[config.mk]
export PLATFORM = asap7
export DESIGN_NAME = jump_ctrl
export DESIGN_NICKNAME = d
export VERILOG_FILES = /design/src/rtl/jump_ctrl_pkg.sv /design/src/rtl/jump_ctrl_ret_stack.sv /design/src/rtl/jump_ctrl.sv
export SDC_FILE = /design/constraint.sdc
export NUM_CORES = 1
export LEC_CHECK = 0
export BUFFER_PORTS_ARGS = -buffer_cell BUFx2_ASAP7_75t_R
export CAP_MARGIN = 10
export CORE_MARGIN = 2
export CORE_UTILIZATION = 55
export CORNER = BC
export CTS_CLUSTER_DIAMETER = 15
export DETAILED_ROUTE_END_ITERATION = 16
export PLACE_DENSITY = 0.75
export REMOVE_ABC_BUFFERS = 1
export SLEW_MARGIN = 10
export SYNTH_ARGS = -nofsm -noshare
export SYNTH_HDL_FRONTEND = slang
export SYNTH_SLANG_ARGS = --single-unit
[constraint.sdc]
# times in ps, capacitances in fF
create_clock -name clk -period 300 [get_ports clk]
set_clock_uncertainty 20 [all_clocks]
set_input_delay 60 -clock clk [delete_from_list [all_inputs] [get_ports clk]]
set_output_delay 60 -clock clk [all_outputs]
set_load 2 [all_outputs]
[src/rtl/jump_ctrl_pkg.sv]
// Shared types and default sizes for the jump_ctrl control-flow resolver.
package jump_ctrl_pkg;

   localparam int unsigned PC_W_DEF      = 6;
   localparam int unsigned LUT_AW_DEF    = 4;
   localparam int unsigned RAS_DEPTH_DEF = 4;

   // Encodings 6 and 7 have no enumerator and fall through to NONE.
   typedef enum logic [2:0] {
      OP_NONE = 3'd0,
      OP_JMP  = 3'd1,
      OP_BEQZ = 3'd2,
      OP_BNEZ = 3'd3,
      OP_CALL = 3'd4,
      OP_RET  = 3'd5
   } br_op_t;

endpackage

[src/rtl/jump_ctrl_ret_stack.sv]
// Return-address stack: push is dropped when full, pop is ignored when empty.
module ret_stack #(
   parameter int unsigned W     = 6,
   parameter int unsigned DEPTH = 4
) (
   input  logic                       clk,
   input  logic                       reset,
   input  logic                       push_i,
   input  logic                       pop_i,
   input  logic [W-1:0]               din_i,
   output logic [W-1:0]               top_o,
   output logic [$clog2(DEPTH):0]     depth_o,
   output logic                       full_o,
   output logic                       empty_o
);

   localparam int unsigned DW = $clog2(DEPTH) + 1;
   localparam int unsigned AW = (DEPTH > 1) ? $clog2(DEPTH) : 1;

   logic [W-1:0]  mem_q [DEPTH];
   logic [DW-1:0] cnt_q, cnt_d;

   assign full_o  = (cnt_q == DW'(DEPTH));
   assign empty_o = (cnt_q == '0);
   assign depth_o = cnt_q;
   assign top_o   = mem_q[AW'(cnt_q - DW'(1))];

   always_comb begin
      cnt_d = cnt_q;
      if (push_i && !full_o)
         cnt_d = cnt_q + DW'(1);
      else if (pop_i && !empty_o)
         cnt_d = cnt_q - DW'(1);
   end

   always_ff @(posedge clk or posedge reset) begin
      if (reset) begin
         cnt_q <= '0;
         mem_q <= '{default: '0};
      end else begin
         cnt_q <= cnt_d;
         if (push_i && !full_o)
            mem_q[AW'(cnt_q)] <= din_i;
      end
   end

endmodule

[src/rtl/jump_ctrl.sv]
// Branch target resolver: target LUT, zero flag and optional return-address stack.
// Define JUMP_CTRL_RAS_EN to build in CALL/RET stack support.
module jump_ctrl
   import jump_ctrl_pkg::*;
#(
   parameter int unsigned PC_W      = PC_W_DEF,
   parameter int unsigned LUT_AW    = LUT_AW_DEF,
   parameter int unsigned RAS_DEPTH = RAS_DEPTH_DEF
) (
   input  logic                        clk,
   input  logic                        reset,
   input  logic [PC_W-1:0]             pc,
   input  logic [2:0]                  op,
   input  logic [LUT_AW-1:0]           lut_idx,
   input  logic                        alu_zero,
   input  logic                        flag_we,
   input  logic                        lut_we,
   input  logic [LUT_AW-1:0]           lut_waddr,
   input  logic [PC_W-1:0]             lut_wdata,
   output logic [PC_W-1:0]             nextPC,
   output logic                        jump,
   output logic [$clog2(RAS_DEPTH):0]  ras_depth,
   output logic                        ras_ovf,
   output logic                        ras_unf
);

   logic [PC_W-1:0] lut_q [2**LUT_AW];
   logic            zflag_q;
   logic [PC_W-1:0] pc_inc;
   logic [PC_W-1:0] lut_tgt;
   logic            is_call, is_ret;

   assign pc_inc  = pc + PC_W'(1);
   assign lut_tgt = lut_q[lut_idx];
   assign is_call = (op == OP_CALL);
   assign is_ret  = (op == OP_RET);

`ifdef JUMP_CTRL_RAS_EN
   logic            ras_push, ras_pop, ras_full, ras_empty;
   logic [PC_W-1:0] ras_top;
   logic            ovf_q, ovf_d, unf_q, unf_d;

   ret_stack #(
      .W     (PC_W),
      .DEPTH (RAS_DEPTH)
   ) u_ret_stack (
      .clk     (clk),
      .reset   (reset),
      .push_i  (ras_push),
      .pop_i   (ras_pop),
      .din_i   (pc_inc),
      .top_o   (ras_top),
      .depth_o (ras_depth),
      .full_o  (ras_full),
      .empty_o (ras_empty)
   );

   assign ras_push = is_call;
   assign ras_pop  = is_ret && !ras_empty;
   assign ovf_d    = ovf_q | (is_call && ras_full);
   assign unf_d    = unf_q | (is_ret && ras_empty);
   assign ras_ovf  = ovf_q;
   assign ras_unf  = unf_q;

   always_ff @(posedge clk or posedge reset) begin
      if (reset) begin
         ovf_q <= 1'b0;
         unf_q <= 1'b0;
      end else begin
         ovf_q <= ovf_d;
         unf_q <= unf_d;
      end
   end
`else
   assign ras_depth = '0;
   assign ras_ovf   = 1'b0;
   assign ras_unf   = 1'b0;
`endif

   always_comb begin
      jump   = 1'b0;
      nextPC = pc_inc;
      case (br_op_t'(op))
         OP_JMP, OP_CALL: begin
            jump   = 1'b1;
            nextPC = lut_tgt;
         end
         OP_BEQZ: if (zflag_q) begin
            jump   = 1'b1;
            nextPC = lut_tgt;
         end
         OP_BNEZ: if (!zflag_q) begin
            jump   = 1'b1;
            nextPC = lut_tgt;
         end
`ifdef JUMP_CTRL_RAS_EN
         OP_RET: if (!ras_empty) begin
            jump   = 1'b1;
            nextPC = ras_top;
         end
`endif
         default: ;
      endcase
   end

   // Reads above see pre-edge LUT and flag contents, so same-cycle writes appear next cycle.
   always_ff @(posedge clk or posedge reset) begin
      if (reset) begin
         lut_q   <= '{default: '0};
         zflag_q <= 1'b0;
      end else begin
         if (lut_we)
            lut_q[lut_waddr] <= lut_wdata;
         if (flag_we)
            zflag_q <= alu_zero;
      end
   end

endmodule

==> flow_summary.rst, run 1 <==
.. list-table::
   :header-rows: 1

   * - Metric
     - Value
   * - Maximum fanout encountered on the critical timing path
     - 7
   * - Synthesized instance count
     - 545
   * - Largest area contributor in the netlist
     - DFFASRHQNx1_ASAP7_75t_R
   * - Via total after detailed routing
     - 5490
   * - Commonest register cell after synthesis
     - DFFASRHQNx1_ASAP7_75t_R
   * - Total number of nets in the final design
     - between 600 and 700
   * - First-pass GRT wire length
     - 2660 um
   * - Clock sinks
     - 97
   * - Count of state elements after synthesis
     - 97
   * - Relative slew margins
     - 67.0%
   * - Run status
     - finished, violations left
   * - Area growth from synthesis to final layout
     - 11.0%
   * - Crit. End Element
     - primary output
   * - Setup repair after global routing missed its margin
     - true
   * - Inserted Diodes
     - 0
   * - Violation count after the first detailed-route iteration
     - 216
   * - Worst-path clk slew
     - 22 ps
   * - Largest net degree at the start of global routing
     - between 50 and 60
   * - IO Port Bufs
     - 34
   * - Cells traversed along the worst timing path
     - INVx1 -> AND4x1 -> OR3x2 -> BUFx6f -> AND5x1 -> OR3x2 -> BUFx6f
   * - Detailed-route vias per instance
     - 7.31
   * - Clock tree from TritonCTS
     - done
   * - Number of max-cap violations
     - 0
   * - Worst flop-to-flop path endpoint
     - zflag_q$_DFFE_PP0P_
   * - Global Route Usage Sum
     - 8.01%
   * - Final design instance area without fill
     - 88.3 sq um
   * - Worst voltage drop across the vdd grid
     - 5310 uV
   * - Die height
     - approximately 16 um
   * - Worst-path cell with the longest stage delay
     - DFFASRHQNx1_ASAP7_75t_R
   * - Crit path from
     - zflag_q$_DFFE_PP0P_
   * - Die Area
     - ~260 sq um
   * - Path category of the worst min-delay check
     - in2reg
   * - Fraction of layout instances using a drive strength above 1
     - ~36%
   * - FF-to-FF Start
     - zflag_q$_DFFE_PP0P_
   * - Share of flip-flops with an asynchronous set or reset
     - 100%
   * - Post-synth design cell area
     - 79.6 sq um
   * - Top-level I/O count
     - 40
   * - Required time of the worst setup path
     - 220 ps
   * - Pleak
     - 45.7 nW
   * - Arrival time worst endpoint
     - 225 ps
   * - Worst slack after detailed placement
     - 3.33 ps
   * - Register-to-Register Path Depth
     - 4
   * - Top-area cell type share of the netlist area
     - 46.2%
   * - # DRC
     - 0
   * - Count of nets left with antenna violations after detail routing
     - 0
   * - Cell chosen for the clock root
     - BUFx4_ASAP7_75t_R
   * - Warnings, synthesis
     - 1
   * - Tightest Pin Transition
     - 106 ps
   * - Wirelength, routed
     - 1690 um
   * - Final Instance Count excl. Fillers
     - 751
   * - Violations in the final reports
     - setup timing
   * - Source-to-sink clock delay at the later pin of the worst-skew pair
     - approximately 49 ps
   * - Endpoints failing setup
     - 6
   * - First drt pass iteration count
     - 4
   * - Die width
     - 16.0 um
   * - Htree depth
     - 3
   * - Total core area
     - 139 sq um
   * - Power Density
     - 15700 nW/um^2
   * - Top library cells by usage in the layout, fill and taps aside
     - 120 x NAND2x1_ASAP7_75t_R, 97 x OA21x2_ASAP7_75t_R, 97 x DFFASRHQNx1_ASAP7_75t_R, 97 x TIEHIx1_ASAP7_75t_R, 31 x AND2x2_ASAP7_75t_R
   * - Time the final worst path needs with I/O delays and setup
     - just over 300 ps
   * - Fillers
     - 745
   * - Max Clk Rate
     - 3.28 GHz
   * - R2R Setup Slk
     - approximately 170 ps
   * - Final hold violation count
     - 0
   * - Maximum cell stage delay along the critical path
     - 46 ps
   * - Placed cell count
     - 731
   * - Number of placement rows
     - 43
   * - Avg Inst Size Synth
     - 0.146 sq um
   * - Remaining global-route overflow
     - 0
   * - Max Slew Vio Count
     - 0
   * - Class of the most critical setup path
     - reg2out
   * - Mean routed wirelength per cell
     - 2.25 um
   * - Placed standard-cell area
     - 85.9 sq um
   * - Synth unique cells
     - 38
   * - Initial cell density of the core
     - 57.4%
   * - HPWL after DPL
     - 1170 um
   * - Number of buffers between clock root and the deepest sink
     - 2
   * - Vias in the first global route
     - 4956
   * - Global placer's final weighted congestion
     - 0.605
   * - Setup WS post-layout
     - -4.60 ps
   * - Final clock period utilization by the worst path
     - 102%
   * - Inserted Clock Buffers
     - 9
   * - Worst setup path end
     - nextPC[5]
   * - Share of synthesized area occupied by flip-flops and latches
     - a little under half
   * - Ranking of synthesized cells by area
     - DFFASRHQNx1_ASAP7_75t_R 46%, NAND2x1_ASAP7_75t_R 13%, OA21x2_ASAP7_75t_R 12%, AND2x2_ASAP7_75t_R 3.4%, AO21x1_ASAP7_75t_R 3.3%
   * - Startpoint kind of the worst setup timing path
     - flop
   * - Most common library cell in the layout ignoring fill and taps
     - NAND2x1_ASAP7_75t_R
synthesized netlist by cell type, drive strengths merged, types with 9 or more instances:
| library cell | number |
|---|---|
| AND2 | 31 |
| AND4 | 10 |
| AO21 | 31 |
| AOI22 | 9 |
| BUF | 46 |
| DFFASRHQN | 97 |
| INV | 22 |
| NAND2 | 120 |
| OA21 | 97 |
| OA211 | 11 |
| OAI21 | 9 |
| OR2 | 9 |
| OR3 | 15 |
| OR4 | 10 |
what timing repair did:
action,in CTS,in global routing
pin swaps,8,2
setup buffers,2,1
hold buffers,1,0
resized for setup,11,0
endpoints found under the hold margin,10,0
setup endpoints to repair,6,6
sequential cells by signal (all words and copies together), names as in the netlist:
register	cells
lut_q	96
zflag_q	1
worst min path at each step:
stage / from / endpoint / slack [ps] / cells after the start
4_1_cts: flag_we / zflag_q$_DFFE_PP0P_ / 2 / 3
3_5_place_dp: lut_q[24]$_DFFE_PP0P_ / lut_q[24]$_DFFE_PP0P_ / 28 / 2
6_report: flag_we / zflag_q$_DFFE_PP0P_ / 4 / 3
5_1_grt: flag_we / zflag_q$_DFFE_PP0P_ / 0.5 / 2
3_3_place_gp: lut_q[63]$_DFFE_PP0P_ / lut_q[63]$_DFFE_PP0P_ / 28 / 2
2_1_floorplan: lut_q[11]$_DFFE_PP0P_ / lut_q[11]$_DFFE_PP0P_ / 26 / 2
logic make-up after synthesis:
group	share of synthesized area [%]
xor gates and xnor gates	1.03
other	0.110
AOI/OAI and AO/OA	22.9
buffers and inverters	6.72
and+or+nand+nor	23.1
DFF	46.2
where the power goes:
part / leakage (nW) / total, mW / switching (mW) / internal [mW]
registers: 12.1 / 0.672 / 0.0816 / 0.590
clock network: 1.39 / 0.293 / 0.173 / 0.120
logic: 32.1 / 0.423 / 0.178 / 0.245
total: 45.7 / 1.39 / 0.433 / 0.956
layout make-up:
cell class                 instances  area, sq um  area share (%)
multi-input combinational        378         37.4            42.3
tap                               86         2.51            2.84
tie                              102         4.46            5.05
clock inverter                     5        0.437           0.495
clock buffer                      11         1.33            1.50
sequential                        97         36.8            41.6
inverter                          22         1.02            1.16
timing repair buffer              50         4.42            5.00
metrics by stage:
step | TNS [ps] | util [%] | hold slack, ps | power (mW)
CTS | -20.3 | 63.7 | 1.60 | 1.39
finish | -14.7 | 63.7 | 3.65 | 1.39
detailed placement | 0 | 62.0 | 27.6 | 1.10
global placement | 0 | 62.0 | 27.6 | 1.09
global route | -58.4 | 63.7 | 0.490 | 1.43
floorplan | -46.0 | - | 26.4 | 1.02
critical path, delay by kind of cell, from the launching register on:
family | cells | cell delay, ps
buf+inv | 3 | 42
flops | 1 | 46
simple gates | 4 | 84
metal layers:
| metal | track usage [%] | share of wire (%) | routed length (um) |
|---|---|---|---|
| M6 | 0 | 0 | 0 |
| M2 | 17.8 | 35 | 587 |
| M4 | 1.66 | 9.3 | 158 |
| M3 | 16.9 | 53 | 888 |
| M7 | 0 | 0 | 0 |
| M5 | 2.51 | 3.3 | 56 |
No activity file was read; power rests on OpenSTA's default activity.
==> run 2: changes to the inputs <==
--- a/config.mk
+++ b/config.mk
@@ -14,3 +14,4 @@
 export DETAILED_ROUTE_END_ITERATION = 16
-export PLACE_DENSITY = 0.75
+export PLACE_DENSITY = 0.78
+export RECOVER_POWER = 25
 export REMOVE_ABC_BUFFERS = 1
==> constraint.sdc (replaced) <==
# times in ps, capacitances in fF
create_clock -name clk -period 261 [get_ports clk]
set_clock_uncertainty 20 [all_clocks]
set_input_delay 0 -clock clk [delete_from_list [all_inputs] [get_ports clk]]
set_output_delay 0 -clock clk [all_outputs]
set_load 2 [all_outputs]
==> run 2 against run 1 <==
The run now ends clean. Worst setup slack improved by 14 ps. Sequential power increased by 15%. Combinational power increased by 18%. Total power increased by 17%. Final cell count increased by 5.9%. Flip-flop and latch count unchanged. Design area increased by 3.1%. Register-to-register slack got worse by 51 ps. First-iteration DRC count decreased by 14%.
==> flow_summary.rst, run 2 (synthesis gave the netlist of run 1 again) <==
.. list-table::
   :header-rows: 1

   * - Metric
     - Value
   * - Run status
     - complete, no violations
   * - Largest net degree at the start of global routing
     - 57
   * - Via total after detailed routing
     - 5762
   * - Multi-input gate area in the final layout
     - 37.4 sq um
   * - Placed cell count
     - 725
   * - Fillers
     - 742
   * - Max Clk Rate
     - 3.98 GHz
   * - Area growth from synthesis to final layout
     - 14.4%
   * - Detailed-routed wire length on M3
     - slightly below 900 um
   * - Sequential cell area
     - 36.8 sq um
   * - Number of buffers inserted by post-CTS setup repair
     - 0
   * - Wirelength, routed
     - 1730 um
   * - Fraction of layout instances using a drive strength above 1
     - 39.9%
   * - Path category of the worst min-delay check
     - in2reg
   * - Inserted Clock Buffers
     - 9
   * - Top-level I/O count
     - 40
   * - Registers with the highest flip-flop counts
     - lut_q x96, zflag_q x1
   * - Final hold violation count
     - 0
   * - Total number of nets in the final design
     - 733
   * - Worst voltage drop across the vdd grid
     - 7530 uV
   * - Clock tree from TritonCTS
     - done
   * - Relative slew margins
     - between 40 and 50%
   * - Global placer's final weighted congestion
     - 0.611
   * - Power, Total
     - 1.62 mW
   * - Die Area
     - roughly 260 sq um
   * - First-pass GRT wire length
     - ~2700 um
   * - # DRC
     - 0
   * - First drt pass iteration count
     - 4
   * - Final clock period utilization by the worst path
     - 96.3%
   * - Most common library cell in the layout ignoring fill and taps
     - NAND2x1_ASAP7_75t_R
   * - Startpoint kind of the worst setup timing path
     - flop
   * - Inserted Diodes
     - 0
   * - M4 wirelength from detailed routing
     - 210 um
   * - Setup repair after global routing missed its margin
     - false
   * - Largest register by flop count
     - lut_q
   * - Class of the most critical setup path
     - reg2out
   * - Detailed-route vias per instance
     - 7.25
   * - Final-layout setup total negative slack
     - 0 ps
   * - Number of flip-flops under the largest register name
     - 96
   * - Remaining global-route overflow
     - 0
   * - Fin util
     - 65.7%
   * - Power Density
     - 17800 nW/um^2
   * - Endpoints failing setup
     - 0
   * - Pleak
     - roughly 47 nW
   * - Die width
     - 16.0 um
   * - Initial cell density of the core
     - 57.4%
   * - Tightest Pin Transition
     - 185 ps
   * - Final Instance Count excl. Fillers
     - 795
   * - Clock sinks
     - 97
   * - Required time of the worst setup path
     - 241 ps
   * - Global Route Usage Sum
     - 8.18%
   * - Count of nets left with antenna violations after detail routing
     - 0
   * - Time the final worst path needs with I/O delays and setup
     - 251 ps
   * - Mean routed wirelength per cell
     - 2.18 um
   * - Crit. End Element
     - primary output
   * - M2 WL
     - slightly below 600 um
   * - Source-to-sink clock delay at the later pin of the worst-skew pair
     - just under 50 ps
   * - Number of placement rows
     - 43
   * - Number of buffers between clock root and the deepest sink
     - 2
   * - Maximum fanout encountered on the critical timing path
     - 10
   * - Total core area
     - around 140 sq um
   * - HPWL after DPL
     - 1140 um
   * - IO Port Bufs
     - 34
   * - Arrival time worst endpoint
     - 231 ps
   * - Violation count after the first detailed-route iteration
     - between 150 and 200
   * - Top library cells by usage in the layout, fill and taps aside
     - 120 x NAND2x1_ASAP7_75t_R, 97 x OA21x2_ASAP7_75t_R, 97 x DFFASRHQNx1_ASAP7_75t_R, 97 x TIEHIx1_ASAP7_75t_R, 93 x BUFx2_ASAP7_75t_R
   * - Number of max-cap violations
     - 0
   * - Cell chosen for the clock root
     - BUFx4_ASAP7_75t_R
   * - Worst-path clk slew
     - 20 ps
   * - Max Slew Vio Count
     - 0
   * - Htree depth
     - 3
   * - Vias in the first global route
     - 5138
   * - Die height
     - 16.0 um
[run 2: cell count changes in the layout (fill, tap and decap cells not counted)]
cell | before | now
BUFx12_ASAP7_75t_R | 1 | 3
BUFx2_ASAP7_75t_R | 29 | 93
INVx5_ASAP7_75t_R | 1 | 0
INVx1_ASAP7_75t_R | 19 | 20
BUFx8_ASAP7_75t_R | 1 | 0
INVx4_ASAP7_75t_R | 3 | 0
BUFx3_ASAP7_75t_R | 13 | 2
INVx2_ASAP7_75t_R | 2 | 1
BUFx6f_ASAP7_75t_R | 8 | 2
[run 2: repair_timing]
action                                  CTS  global route
endpoints found under the setup margin    0             6
hold buffers                             55             0
resized for setup                         0             1
hold endpoints to repair                152             0
[run 2: final timing paths]
check | from | to | slack [ps] | cells past startpoint
worst max-delay path | zflag_q$_DFFE_PP0P_ | nextPC[5] | 10 | 7
worst min-delay path | lut_wdata[2] | lut_q[50]$_DFFE_PP0P_ | 2 | 5
worst max register to register | zflag_q$_DFFE_PP0P_ | zflag_q$_DFFE_PP0P_ | 122 | 5
max in group asynchronous | reset | lut_q[91]$_DFFE_PP0P_ | 133 | 8
min in group asynchronous | reset | lut_q[38]$_DFFE_PP0P_ | 19 | 8
worst min register to register | lut_q[37]$_DFFE_PP0P_ | lut_q[37]$_DFFE_PP0P_ | 28 | 2
[run 2: per-stage QoR]
stage                     hold WS (ps)  setup WS (ps)  instance area [sq um]
after CTS                        0.208           1.16                   91.2
after detailed placement         -2.01           57.3                   85.3
final                             1.83           9.61                   91.1
after global routing              1.42           2.92                   91.1
after global placement           -2.24           61.8                   85.3
after floorplan                  -15.5           54.2                   79.6
[run 2: cell type report]
type,instances,area share [%]
Clock inverter,1,0.0801
Tap cell,86,2.75
Multi-Input combinational cell,378,41.1
Timing Repair Buffer,95,7.80
Clock buffer,14,1.94
Sequential cell,97,40.4
Inverter,22,1.10
Tie cell,102,4.90
[run 2: power breakdown]
part	total (mW)	switching [mW]	internal [mW]
combinational	0.500	0.210	0.289
clock	0.354	0.182	0.172
sequential	0.771	0.0913	0.680
[run 2: per-layer routing]
metal	part of all wire [%]	global-route usage [%]
M7	0	0
M4	12	1.76
M5	3.1	2.38
M2	34	18.9
M3	51	16.7
M6	0	0
[run 2: worst max-delay path, cell delays in order (launching register included)]
cell                     delay, ps
DFFASRHQNx1_ASAP7_75t_R         45
INVx1_ASAP7_75t_R               10
AND4x1_ASAP7_75t_R              13
OR3x2_ASAP7_75t_R               32
BUFx3_ASAP7_75t_R               25
AND4x2_ASAP7_75t_R              16
OR3x2_ASAP7_75t_R               22
BUFx2_ASAP7_75t_R               16
